[config.mk]
export PLATFORM = asap7
export DESIGN_NAME = beep_sequencer
export DESIGN_NICKNAME = d
export VERILOG_FILES = /design/src/rtl/beep_sequencer.sv
export SDC_FILE = /design/constraint.sdc
export NUM_CORES = 1
export LEC_CHECK = 0
export ABC_AREA = 0
export BUFFER_PORTS_ARGS = -buffer_cell BUFx2_ASAP7_75t_R
export CAP_MARGIN = 20
export CORE_MARGIN = 1
export CORE_UTILIZATION = 57
export CORNER = BC
export CTS_BUF_LIST = BUFx16f_ASAP7_75t_R
export CTS_CLUSTER_SIZE = 16
export DETAILED_ROUTE_END_ITERATION = 12
export PLACE_DENSITY_LB_ADDON = 0.2
export SYNTH_ARGS = -nofsm -noshare
export SYNTH_HDL_FRONTEND = slang
export SYNTH_SLANG_ARGS = --single-unit
[constraint.sdc]
# times in ps, capacitances in fF
create_clock -name clk -period 270 [get_ports clk]
set_input_delay 13.5 -clock clk [delete_from_list [all_inputs] [get_ports clk]]
set_output_delay 13.5 -clock clk [all_outputs]
set_load 0.5 [all_outputs]
[src/rtl/beep_sequencer.sv]
// beep_sequencer: burst tone beeper driving an active-low buzzer pin.
// Optional macro BEEP_RETRIGGER_EN: a beep while busy restarts the burst.
module beep_sequencer #(
  parameter int TONE_DIV_W = 16,
  parameter int TONE_DIV   = 1,
  parameter int TICK_W     = 8,
  parameter int ON_TICKS   = 100,
  parameter int OFF_TICKS  = 100,
  parameter int CNT_W      = 4
) (
  input  logic             clk,
  input  logic             rst,
  input  logic             tick,
  input  logic             beep,
  input  logic [CNT_W-1:0] burst,
  input  logic             stop,
  input  logic             beep_enabled,
  output logic             beep_port,
  output logic             busy,
  output logic             done
);

  typedef enum logic [1:0] {
    IDLE,
    ON,
    OFF
  } state_t;

  localparam logic [TICK_W-1:0] ON_LD  = TICK_W'(ON_TICKS);
  localparam logic [TICK_W-1:0] OFF_LD = TICK_W'(OFF_TICKS);
  localparam logic [TICK_W-1:0] DUR_1  = TICK_W'(1);
  localparam logic [CNT_W-1:0]  REM_1  = CNT_W'(1);
  localparam logic [TONE_DIV_W-1:0] TONE_TOP =
    TONE_DIV_W'(TONE_DIV - 1);

  state_t                  state, state_n;
  logic [CNT_W-1:0]        remaining, remaining_n;
  logic                    cont, cont_n;
  logic [TICK_W-1:0]       dur_cnt, dur_n;
  logic [TONE_DIV_W-1:0]   tone_cnt, tone_n;
  logic                    port_n;
  logic                    done_n;
  logic                    start;

  // Accept a request from IDLE, or from anywhere when retrigger is built in
`ifdef BEEP_RETRIGGER_EN
  assign start = beep;
`else
  assign start = beep && (state == IDLE);
`endif

  // State, counters and all outputs are registered
  always_ff @(posedge clk or posedge rst) begin
    if (rst) begin
      state     <= IDLE;
      remaining <= '0;
      cont      <= 1'b0;
      dur_cnt   <= '0;
      tone_cnt  <= '0;
      beep_port <= 1'b1;
      busy      <= 1'b0;
      done      <= 1'b0;
    end else begin
      state     <= state_n;
      remaining <= remaining_n;
      cont      <= cont_n;
      dur_cnt   <= dur_n;
      tone_cnt  <= tone_n;
      beep_port <= port_n;
      busy      <= (state_n != IDLE);
      done      <= done_n;
    end
  end

  // Next-state: disable, stop, start/retrigger, then normal sequencing
  always_comb begin
    state_n     = state;
    remaining_n = remaining;
    cont_n      = cont;
    dur_n       = dur_cnt;
    tone_n      = tone_cnt;
    port_n      = beep_port;
    done_n      = 1'b0;
    if (!beep_enabled || stop) begin
      state_n     = IDLE;
      remaining_n = '0;
      cont_n      = 1'b0;
      dur_n       = '0;
      tone_n      = '0;
      port_n      = 1'b1;
    end else if (start) begin
      state_n     = ON;
      remaining_n = burst;
      cont_n      = (burst == '0);
      dur_n       = ON_LD;
      tone_n      = '0;
      port_n      = 1'b1;
    end else begin
      unique case (state)
        ON: begin
          if (tone_cnt == TONE_TOP) begin
            port_n = ~beep_port;
            tone_n = '0;
          end else begin
            tone_n = tone_cnt + 1'b1;
          end
          if (tick) begin
            if (dur_cnt == DUR_1) begin
              port_n = 1'b1;
              tone_n = '0;
              if (!cont && remaining == REM_1) begin
                state_n     = IDLE;
                remaining_n = '0;
                dur_n       = '0;
                done_n      = 1'b1;
              end else begin
                state_n     = OFF;
                remaining_n = cont ? remaining
                                   : remaining - REM_1;
                dur_n       = OFF_LD;
              end
            end else begin
              dur_n = dur_cnt - DUR_1;
            end
          end
        end
        OFF: begin
          port_n = 1'b1;
          if (tick) begin
            if (dur_cnt == DUR_1) begin
              state_n = ON;
              dur_n   = ON_LD;
              tone_n  = '0;
            end else begin
              dur_n = dur_cnt - DUR_1;
            end
          end
        end
        default: begin
          port_n = 1'b1;
        end
      endcase
    end
  end

endmodule
==> metrics, run 1 <==
register area share after synthesis 42.6%; number of DRC violations after detailed-routing iteration 0 38; leakage power total 18.0 nW; fraction of layout cells with a size suffix above 1 29.3%; die boundary width 9.28 µm; Worst Max-Slew Pin Slew 114 ps; main combinational cell family by area after synthesis simple AND/OR/NAND/NOR gates; number of filler instances in the final layout 278; delay-heaviest family, CP simple AND/OR/NAND/NOR gates; effective utilization at floorplan 59.5%; FP Rows 26; setup skew after layout 2.06 ps; number of routed nets with antenna violations 0; number of endpoints failing setup at the final stage 0; vias in the first global route 1882; count of unique library cells instantiated by Yosys 32; Worst path most repeated cell OR4x1; XOR/XNOR Fraction of Synth Area 4.77%; WP data required 297 ps; final routed wire length divided by cell count 1.63 µm; detailed-route wire length 503 µm; gp weighted congestion 0.530; Peak VDD IR 0.00492 V; Post-CTS Repair Setup Buffers 0; setup TNS 0 ps; Clock Sinks 34; Core Footprint 50.8 µm²; WL M3 248 µm; adder-cell share of the synthesized area 0%; H-tree levels 2; P&R area growth vs syn 16.5%; post-synthesis cell area 30.2 µm²; M4 layer wire length in the routed design 46 µm; ANT cells 0; Synth top area share 42.6%; number of buffers between clock root and the deepest sink 2; number of gates resized after CTS 0; Fmax 4180 MHz; total DRC errors in the routed layout 0; top-count cell post-synth DFFASRHQNx1; TritonCTS clock tree built; ratio of total power to cell area 12900 mW/mm²; Hold WC Path Type primary input to asynchronous set/reset pin; Post-layout nets 265; fraction of the mapped netlist area in simple logic gates 23.9%; most area-hungry cell type in the Yosys netlist DFFASRHQNx1; cts bufs inserted 5; DRT M2 WL 197 µm; Synth Instances 210; finished layout cell area 35.2 µm²; Clk Latency, worst-skew pair 32 ps; global-route wire length before repair 839 µm; total congestion overflow after global routing 0; Fin. Hold Viols 0; total die area 86.2 µm²; synth top area cells DFFASRHQNx1, OA211x2, AND3x1, OAI21x1, XNOR2x2; Vias/cell 7.01; CTS Hold Buffers Added 0; sort of element at the start of the critical path register; clock root cell BUFx16f; longest individual stage delay on the worst path 57 ps; # IOs 13; number of slew-limit violations in the final report 0; Buf/Inv on CP 0; Worst setup EP type register; number of buffers inserted by port buffering 12; most common flop cell mapped by yosys DFFASRHQNx1; Highest Signal Layer M5; number of iterations in the first detailed-routing pass 4; maximum number of pins on one net before global-route repair 20; Avg Synthesized Cell Area 0.144 µm²; share of the synthesized area in compound gates (AO/OA/AOI/OAI) 21.5%; number of synthesized register bits 34; sum of net half-perimeters after detailed placement 373 µm; ordered cell list for the critical path OR4x1, OR5x1, OR4x1, OR4x1, AND3x1; unrepaired setup endpoints after global routing no; commonest cells in the netlist DFFASRHQNx1, INVx1, AND3x1, OA211x2; total of max-cap violations 0; GRT Total Usage 7.48%; Clock Pin Slew Worst Setup and Hold Paths 8 ps; fraction of the cycle the final worst path needs 88.7%; post-route minimum period 239 ps; YS warnings 1; cell type of the slowest stage on the worst timing path OR5x1; WP data arrival 266 ps; Async SR Flop Fraction 100%; biggest fanout along the worst timing path 8; y dimension of the die 9.28 µm; Max-Slew Margin vs Limit 64.2%; status finished clean; category of the critical setup timing path register to register; total via count after detailed routing 2158; DP Area 33.5 µm²
## cell families (layout without fill, tap and decap cells)
kind of cell              count (synthesis)  after routing
and+or+nand+nor                          76             76
AOI/OAI and AO/OA                        54             54
buffers and inverters                    36             49
DFF                                      34             34
xor gates and xnor gates                  9              9
other                                     1             34
## registers in the layout, summed over array words and instances (netlist names)
signal and cells:
remaining 4, state 2, cont 1, busy 1, tone_cnt 16, beep_port 1
done 1, dur_cnt 8
## worst paths after layout
check	slack [ps]	cells past startpoint	to	start
setup / recovery	31	5	tone_cnt[14]	tone_cnt[1]
hold / removal	7	2	dur_cnt[5]	rst
setup reg to reg	31	5	tone_cnt[14]	tone_cnt[1]
hold reg to reg	50	2	remaining[3]	remaining[3]
max in group asynchronous	201	3	dur_cnt[0]	rst
min in group clk	12	3	remaining[0]	burst[0]
## cell type report
class                           instances  area [µm²]  area share [%]
Multi-Input combinational cell        139        15.2            43.0
Sequential cell                        34        12.9            36.6
Clock buffer                            5        1.60            4.55
Tap cell                               52        1.52            4.30
Tie cell                               34        1.49            4.22
Timing Repair Buffer                   18        1.40            3.97
Inverter                               23        1.01            2.86
Clock inverter                          3       0.160           0.455
## power breakdown
group	leakage (nW)	switching (mW)	internal, mW	total [mW]
Clock	1.71	0.0811	0.171	0.252
Combinational	12.8	0.0367	0.0379	0.0746
Sequential	3.49	0.00667	0.120	0.127
## layout by cell type, fill, tap and decap left out, drive strengths merged
cell type	n
DFFASRHQN	34
TIEHI	34
INV	26
BUF	23
AND3	16
OA211	16
AND2	11
OAI21	11
AO21	11
NOR2	10
OR3	9
NAND2	8
XNOR2	8
OR4	7
AND4	6
OR5	3
OA21	3
AO22	3
AO32	3
OR2	3
AND5	3
AO31	2
AOI21	2
AOI221	1
AO211	1
AOI211	1
XOR2	1
## through the flow
stage          utilization, %  power [mW]  instances  setup WS, ps  hold slack, ps
2_1_floorplan               -       0.195        243          45.3            23.6
3_3_place_gp             65.9       0.203        300          38.0            43.0
3_5_place_dp             65.9       0.203        300          36.1            43.4
4_1_cts                  69.3       0.455        308          34.3            10.4
5_1_grt                  69.3       0.466        308          26.9            8.52
6_report                 69.3       0.454        308          30.6            7.07
## per-layer routing
layer / track usage, % / vias up
M1: - / 802
M7: 0 / -
M4: 2.60 / 15
M5: 2.27 / 0
M6: 0 / 0
M2: 17.3 / 1214
M3: 14.4 / 127
No activity file was read; power rests on OpenSTA's default activity.
==> run 2, diff against run 1 <==
--- a/config.mk
+++ b/config.mk
@@ -14,7 +14,7 @@
 export CTS_BUF_LIST = BUFx16f_ASAP7_75t_R
 export CTS_CLUSTER_SIZE = 16
 export DETAILED_ROUTE_END_ITERATION = 12
-export PLACE_DENSITY_LB_ADDON = 0.2
+export PLACE_DENSITY = 0.8
 export SYNTH_ARGS = -nofsm -noshare
 export SYNTH_HDL_FRONTEND = slang
 export SYNTH_SLANG_ARGS = --single-unit
==> metrics, run 2 (synthesized netlist as in run 1, its figures left out) <==
status finished clean; DP Area 33.5 µm²; setup TNS 0 ps; number of cells in the design after placement 300; number of routed nets with antenna violations 0; internal cell power 0.331 mW; clock root cell BUFx16f; Worst path most repeated cell OR4x1; cts bufs inserted 5; number of slew-limit violations in the final report 0; P&R area growth vs syn 16.6%; part of the power in registers 27.6%; Peak VDD IR 0.00470 V; category of the critical setup timing path register to register; total via count after detailed routing 2142; switching portion of total power 28.0%; ratio of total power to cell area 13000 mW/mm²; effective utilization at floorplan 59.5%; top register by number of flip-flops tone_cnt; longest individual stage delay on the worst path 56 ps; Power, Total 0.460 mW; global-route wire length before repair 843 µm; length in cells of the worst reg-to-reg path 5; # IOs 13; cell type of the slowest stage on the worst timing path OR5x1; fraction of layout cells with a size suffix above 1 29.7%; unrepaired setup endpoints after global routing no; TritonCTS clock tree built; biggest fanout along the worst timing path 8; total of max-cap violations 0; total DRC errors in the routed layout 0; CTS Hold Buffers Added 0; Max-Slew Margin vs Limit 72.3%; startpoint of the lowest-slack register-to-register path tone_cnt[1]; fraction of the cycle the final worst path needs 87.8%; Clk Latency, worst-skew pair 32 ps; Critical Path Stages 5; Clock Sinks 34; finished layout cell area 35.3 µm²; die boundary width 9.28 µm; commonest cells after routing, fill and taps aside DFFASRHQNx1, TIEHIx1, INVx1; H-tree levels 2; WP data required 298 ps; number of DRC violations after detailed-routing iteration 0 50; delay-heaviest family, CP simple AND/OR/NAND/NOR gates; FP Rows 26; maximum number of pins on one net before global-route repair 22; final routed wire length divided by cell count 1.63 µm; number of iterations in the first detailed-routing pass 2; detailed-route wire length 501 µm; Post-Place Worst Slack 36.5 ps; WP data arrival 265 ps; clock network power share 56.1%; ordered cell list for the critical path OR4x1, OR5x1, OR4x1, OR4x1, AND3x1; ANT cells 0; Clock Pin Slew Worst Setup and Hold Paths 8 ps; smallest setup slack after layout 32.9 ps; Worst Max-Slew Pin Slew 88.7 ps; y dimension of the die 9.28 µm; post-route minimum period 237 ps; number of buffers inserted by port buffering 12; Post-CTS Repair Setup Buffers 0; sort of element at the start of the critical path register; worst setup path end tone_cnt[14]; Fin. Hold Viols 0; Fmax 4220 MHz; gp weighted congestion 0.556; registers with the most flip-flops tone_cnt x16, dur_cnt x8, remaining x4; Hold WC Path Type primary input to asynchronous set/reset pin; total die area 86.2 µm²; setup skew after layout 2.64 ps; switching power total 0.129 mW; number of gates resized after CTS 0; setup slack of the worst register-to-register path 33 ps; GRT Total Usage 7.59%; sum of net half-perimeters after detailed placement 359 µm; number of flip-flops in the largest register 16; startpoint of the most critical setup path tone_cnt[1]; Buf/Inv on CP 0; share of power burned in combinational logic 16.3%; number of endpoints failing setup at the final stage 0; Post-layout nets 265; Worst setup EP type register; leakage power total 18.0 nW; Vias/cell 6.95; non-filler cells in the finished layout 308; total congestion overflow after global routing 0; number of buffers between clock root and the deepest sink 2; capture instance of the worst register-to-register path tone_cnt[14]; Core Footprint 50.8 µm²; vias in the first global route 1881
run 2: cell count changes in the layout (fill, tap and decap cells not counted):
cell,delta
INVx4,+1
INVx1,-1
run 2: per-stage QoR:
stage / hold WS (ps) / utilization [%]
floorplan: 23.6 / -
finish: 1.31 / 69.4
detailed placement: 34.6 / 65.9
global placement: 33.8 / 65.9
global route: 2.10 / 69.4
CTS: 1.62 / 69.4
run 2: final cells by class:
type | instances | area, µm²
Sequential cell | 34 | 12.9
Clock inverter | 3 | 0.204
Multi-Input combinational cell | 139 | 15.2
Clock buffer | 5 | 1.60
Inverter | 23 | 1.01
Fill cell | 284 | 15.5
Tie cell | 34 | 1.49
Timing Repair Buffer | 18 | 1.40
Tap cell | 52 | 1.52
run 2: worst min path at each step:
stage,end,cells after the start
detailed placement,done,2
global placement,done,2
finish,dur_cnt[4],2
global route,done,2
CTS,dur_cnt[4],2
floorplan,state[1],2
run 2: routing by layer:
metal | vias up | wire length [µm] | global-route usage (%)
M2 | 1192 | 196 | 18.0
M3 | 136 | 242 | 14.3
M6 | 0 | 0 | 0
M1 | 802 | - | -
M7 | - | 0 | 0
M5 | 0 | 11 | 2.27
M4 | 12 | 50 | 2.69
run 2: power by group through the flow:
stage,registers [mW],logic [mW],clock network [mW]
after detailed placement,0.128,0.0745,0
after CTS,0.127,0.0748,0.260
final,0.127,0.0751,0.258
after global placement,0.128,0.0739,0
after global routing,0.127,0.0784,0.268
after floorplan,0.127,0.0677,0
==> run 3, diff against run 2 <==
--- a/config.mk
+++ b/config.mk
@@ -14,6 +14,7 @@
 export CTS_BUF_LIST = BUFx16f_ASAP7_75t_R
 export CTS_CLUSTER_SIZE = 16
 export DETAILED_ROUTE_END_ITERATION = 12
+export MAX_ROUTING_LAYER = M5
 export PLACE_DENSITY = 0.8
 export SYNTH_ARGS = -nofsm -noshare
 export SYNTH_HDL_FRONTEND = slang
==> metrics, run 3 (synthesized netlist as in run 1, its figures left out) <==
status finished clean; vias in the first global route 1756; Fin. Hold Viols 0; WP data arrival 253 ps; post-route minimum period 237 ps; longest individual stage delay on the worst path 56 ps; Core Footprint 50.8 µm²; # IOs 13; number of buffers between clock root and the deepest sink 2; fraction of the cycle the final worst path needs 87.7%; Max-Slew Margin vs Limit 72.1%; final routed wire length divided by cell count 1.51 µm; M4 layer wire length in the routed design 38 µm; sort of element at the start of the critical path register; effective utilization at floorplan 59.5%; ANT cells 0; cell type of the slowest stage on the worst timing path OR5x1; sum of net half-perimeters after detailed placement 342 µm; gp weighted congestion 0.554; category of the critical setup timing path register to register; Clk Latency, worst-skew pair 31 ps; ratio of total power to cell area 12900 mW/mm²; Fmax 4220 MHz; FP Rows 26; die boundary width 9.28 µm; setup TNS 0 ps; registers with the most flip-flops tone_cnt x16, dur_cnt x8, remaining x4; fraction of layout cells with a size suffix above 1 29.4%; Worst Max-Slew Pin Slew 89.1 ps; number of routed nets with antenna violations 0; number of DRC violations after detailed-routing iteration 0 50; clock root cell BUFx16f; biggest fanout along the worst timing path 8; total of max-cap violations 0; Worst path most repeated cell OR4x1; area taken by multi-input logic gates 15.2 µm²; total die area 86.2 µm²; CTS Hold Buffers Added 0; Clock Pin Slew Worst Setup and Hold Paths 8 ps; number of iterations in the first detailed-routing pass 3; DRT M2 WL 203 µm; Clock Sinks 34; share of the core filled with cells 69.3%; Seq. cell area 12.9 µm²; Peak VDD IR 0.00501 V; total congestion overflow after global routing 0; setup slack of the worst register-to-register path 33 ps; Worst setup EP type register; number of filler instances in the final layout 267; detailed-route wire length 465 µm; Vias/cell 6.62; GRT Total Usage 9.17%; number of endpoints failing setup at the final stage 0; cts bufs inserted 5; ordered cell list for the critical path OR4x1, OR5x1, OR4x1, OAI21x1, AND3x1; startpoint of the lowest-slack register-to-register path tone_cnt[1]; global-route wire length before repair 795 µm; Highest Signal Layer M5; length in cells of the worst reg-to-reg path 5; y dimension of the die 9.28 µm; setup skew after layout 2.18 ps; Hold WC Path Type primary input to asynchronous set/reset pin; capture instance of the worst register-to-register path tone_cnt[13]; WP data required 286 ps; total DRC errors in the routed layout 0; maximum number of pins on one net before global-route repair 22; WL M3 216 µm; unrepaired setup endpoints after global routing no; number of buffers inserted by port buffering 12; top register by number of flip-flops tone_cnt; TritonCTS clock tree built; H-tree levels 2; number of flip-flops in the largest register 16; number of slew-limit violations in the final report 0; total via count after detailed routing 2032; P&R area growth vs syn 16.4%; leakage power total 18.0 nW; Post-CTS Repair Setup Buffers 0; number of gates resized after CTS 0; commonest cells after routing, fill and taps aside DFFASRHQNx1, TIEHIx1, INVx1; Post-layout nets 265
## run 3: cell count changes in the layout (fill, tap and decap cells not counted)
cell / previous run / this run
INVx2: 2 / 1
INVx3: 0 / 1
INVx4: 1 / 0
## run 3: layer usage
metal,vias to the layer above,global-route usage (%)
M5,0,1.82
M3,90,12.3
M4,10,2.50
M7,-,-
M6,0,-
M1,801,-
M2,1131,18.1
## run 3: power by group
| part | internal (mW) | total, mW | leakage (nW) | switching (mW) |
|---|---|---|---|---|
| Clock | 0.171 | 0.252 | 1.71 | 0.0811 |
| Sequential | 0.120 | 0.127 | 3.49 | 0.00669 |
| Combinational | 0.0378 | 0.0739 | 12.8 | 0.0361 |
| Total | 0.329 | 0.453 | 18.0 | 0.124 |
## run 3: worst max-delay path by stage
stage | from | to | slack (ps) | cells past startpoint
after floorplan | dur_cnt[2] | tone_cnt[13] | 45 | 7
after global placement | tone_cnt[1] | tone_cnt[14] | 38 | 5
after detailed placement | tone_cnt[1] | tone_cnt[13] | 36 | 5
after CTS | tone_cnt[1] | tone_cnt[13] | 34 | 5
after global routing | tone_cnt[1] | tone_cnt[14] | 29 | 5
final | tone_cnt[1] | tone_cnt[13] | 33 | 5
## run 3: critical path: cells and delay by family (launching register included)
family          cells  cell delay, ps
compound gates      1              11
flops               1              52
simple gates        4             158
## run 3: layout make-up
cell class / count / share of cell area (%)
Multi-Input combinational cell: 139 / 43.1
Timing Repair Buffer: 18 / 3.98
Clock inverter: 2 / 0.373
Inverter: 23 / 2.86
Clock buffer: 5 / 4.56
Tie cell: 34 / 4.23
Sequential cell: 34 / 36.6
Tap cell: 52 / 4.31
## run 3: stage by stage
| stage | hold slack, ps | worst slack, ps | area (µm²) | cells | power, mW |
|---|---|---|---|---|---|
| after CTS | 1.68 | 34.0 | 35.2 | 307 | 0.455 |
| after detailed placement | 34.1 | 35.8 | 33.5 | 300 | 0.202 |
| after global placement | 33.9 | 38.2 | 33.5 | 300 | 0.202 |
| final | 0.837 | 33.2 | 35.2 | 307 | 0.453 |
| after floorplan | 23.6 | 45.3 | 31.7 | 243 | 0.195 |
| after global routing | 1.80 | 29.4 | 35.2 | 307 | 0.467 |
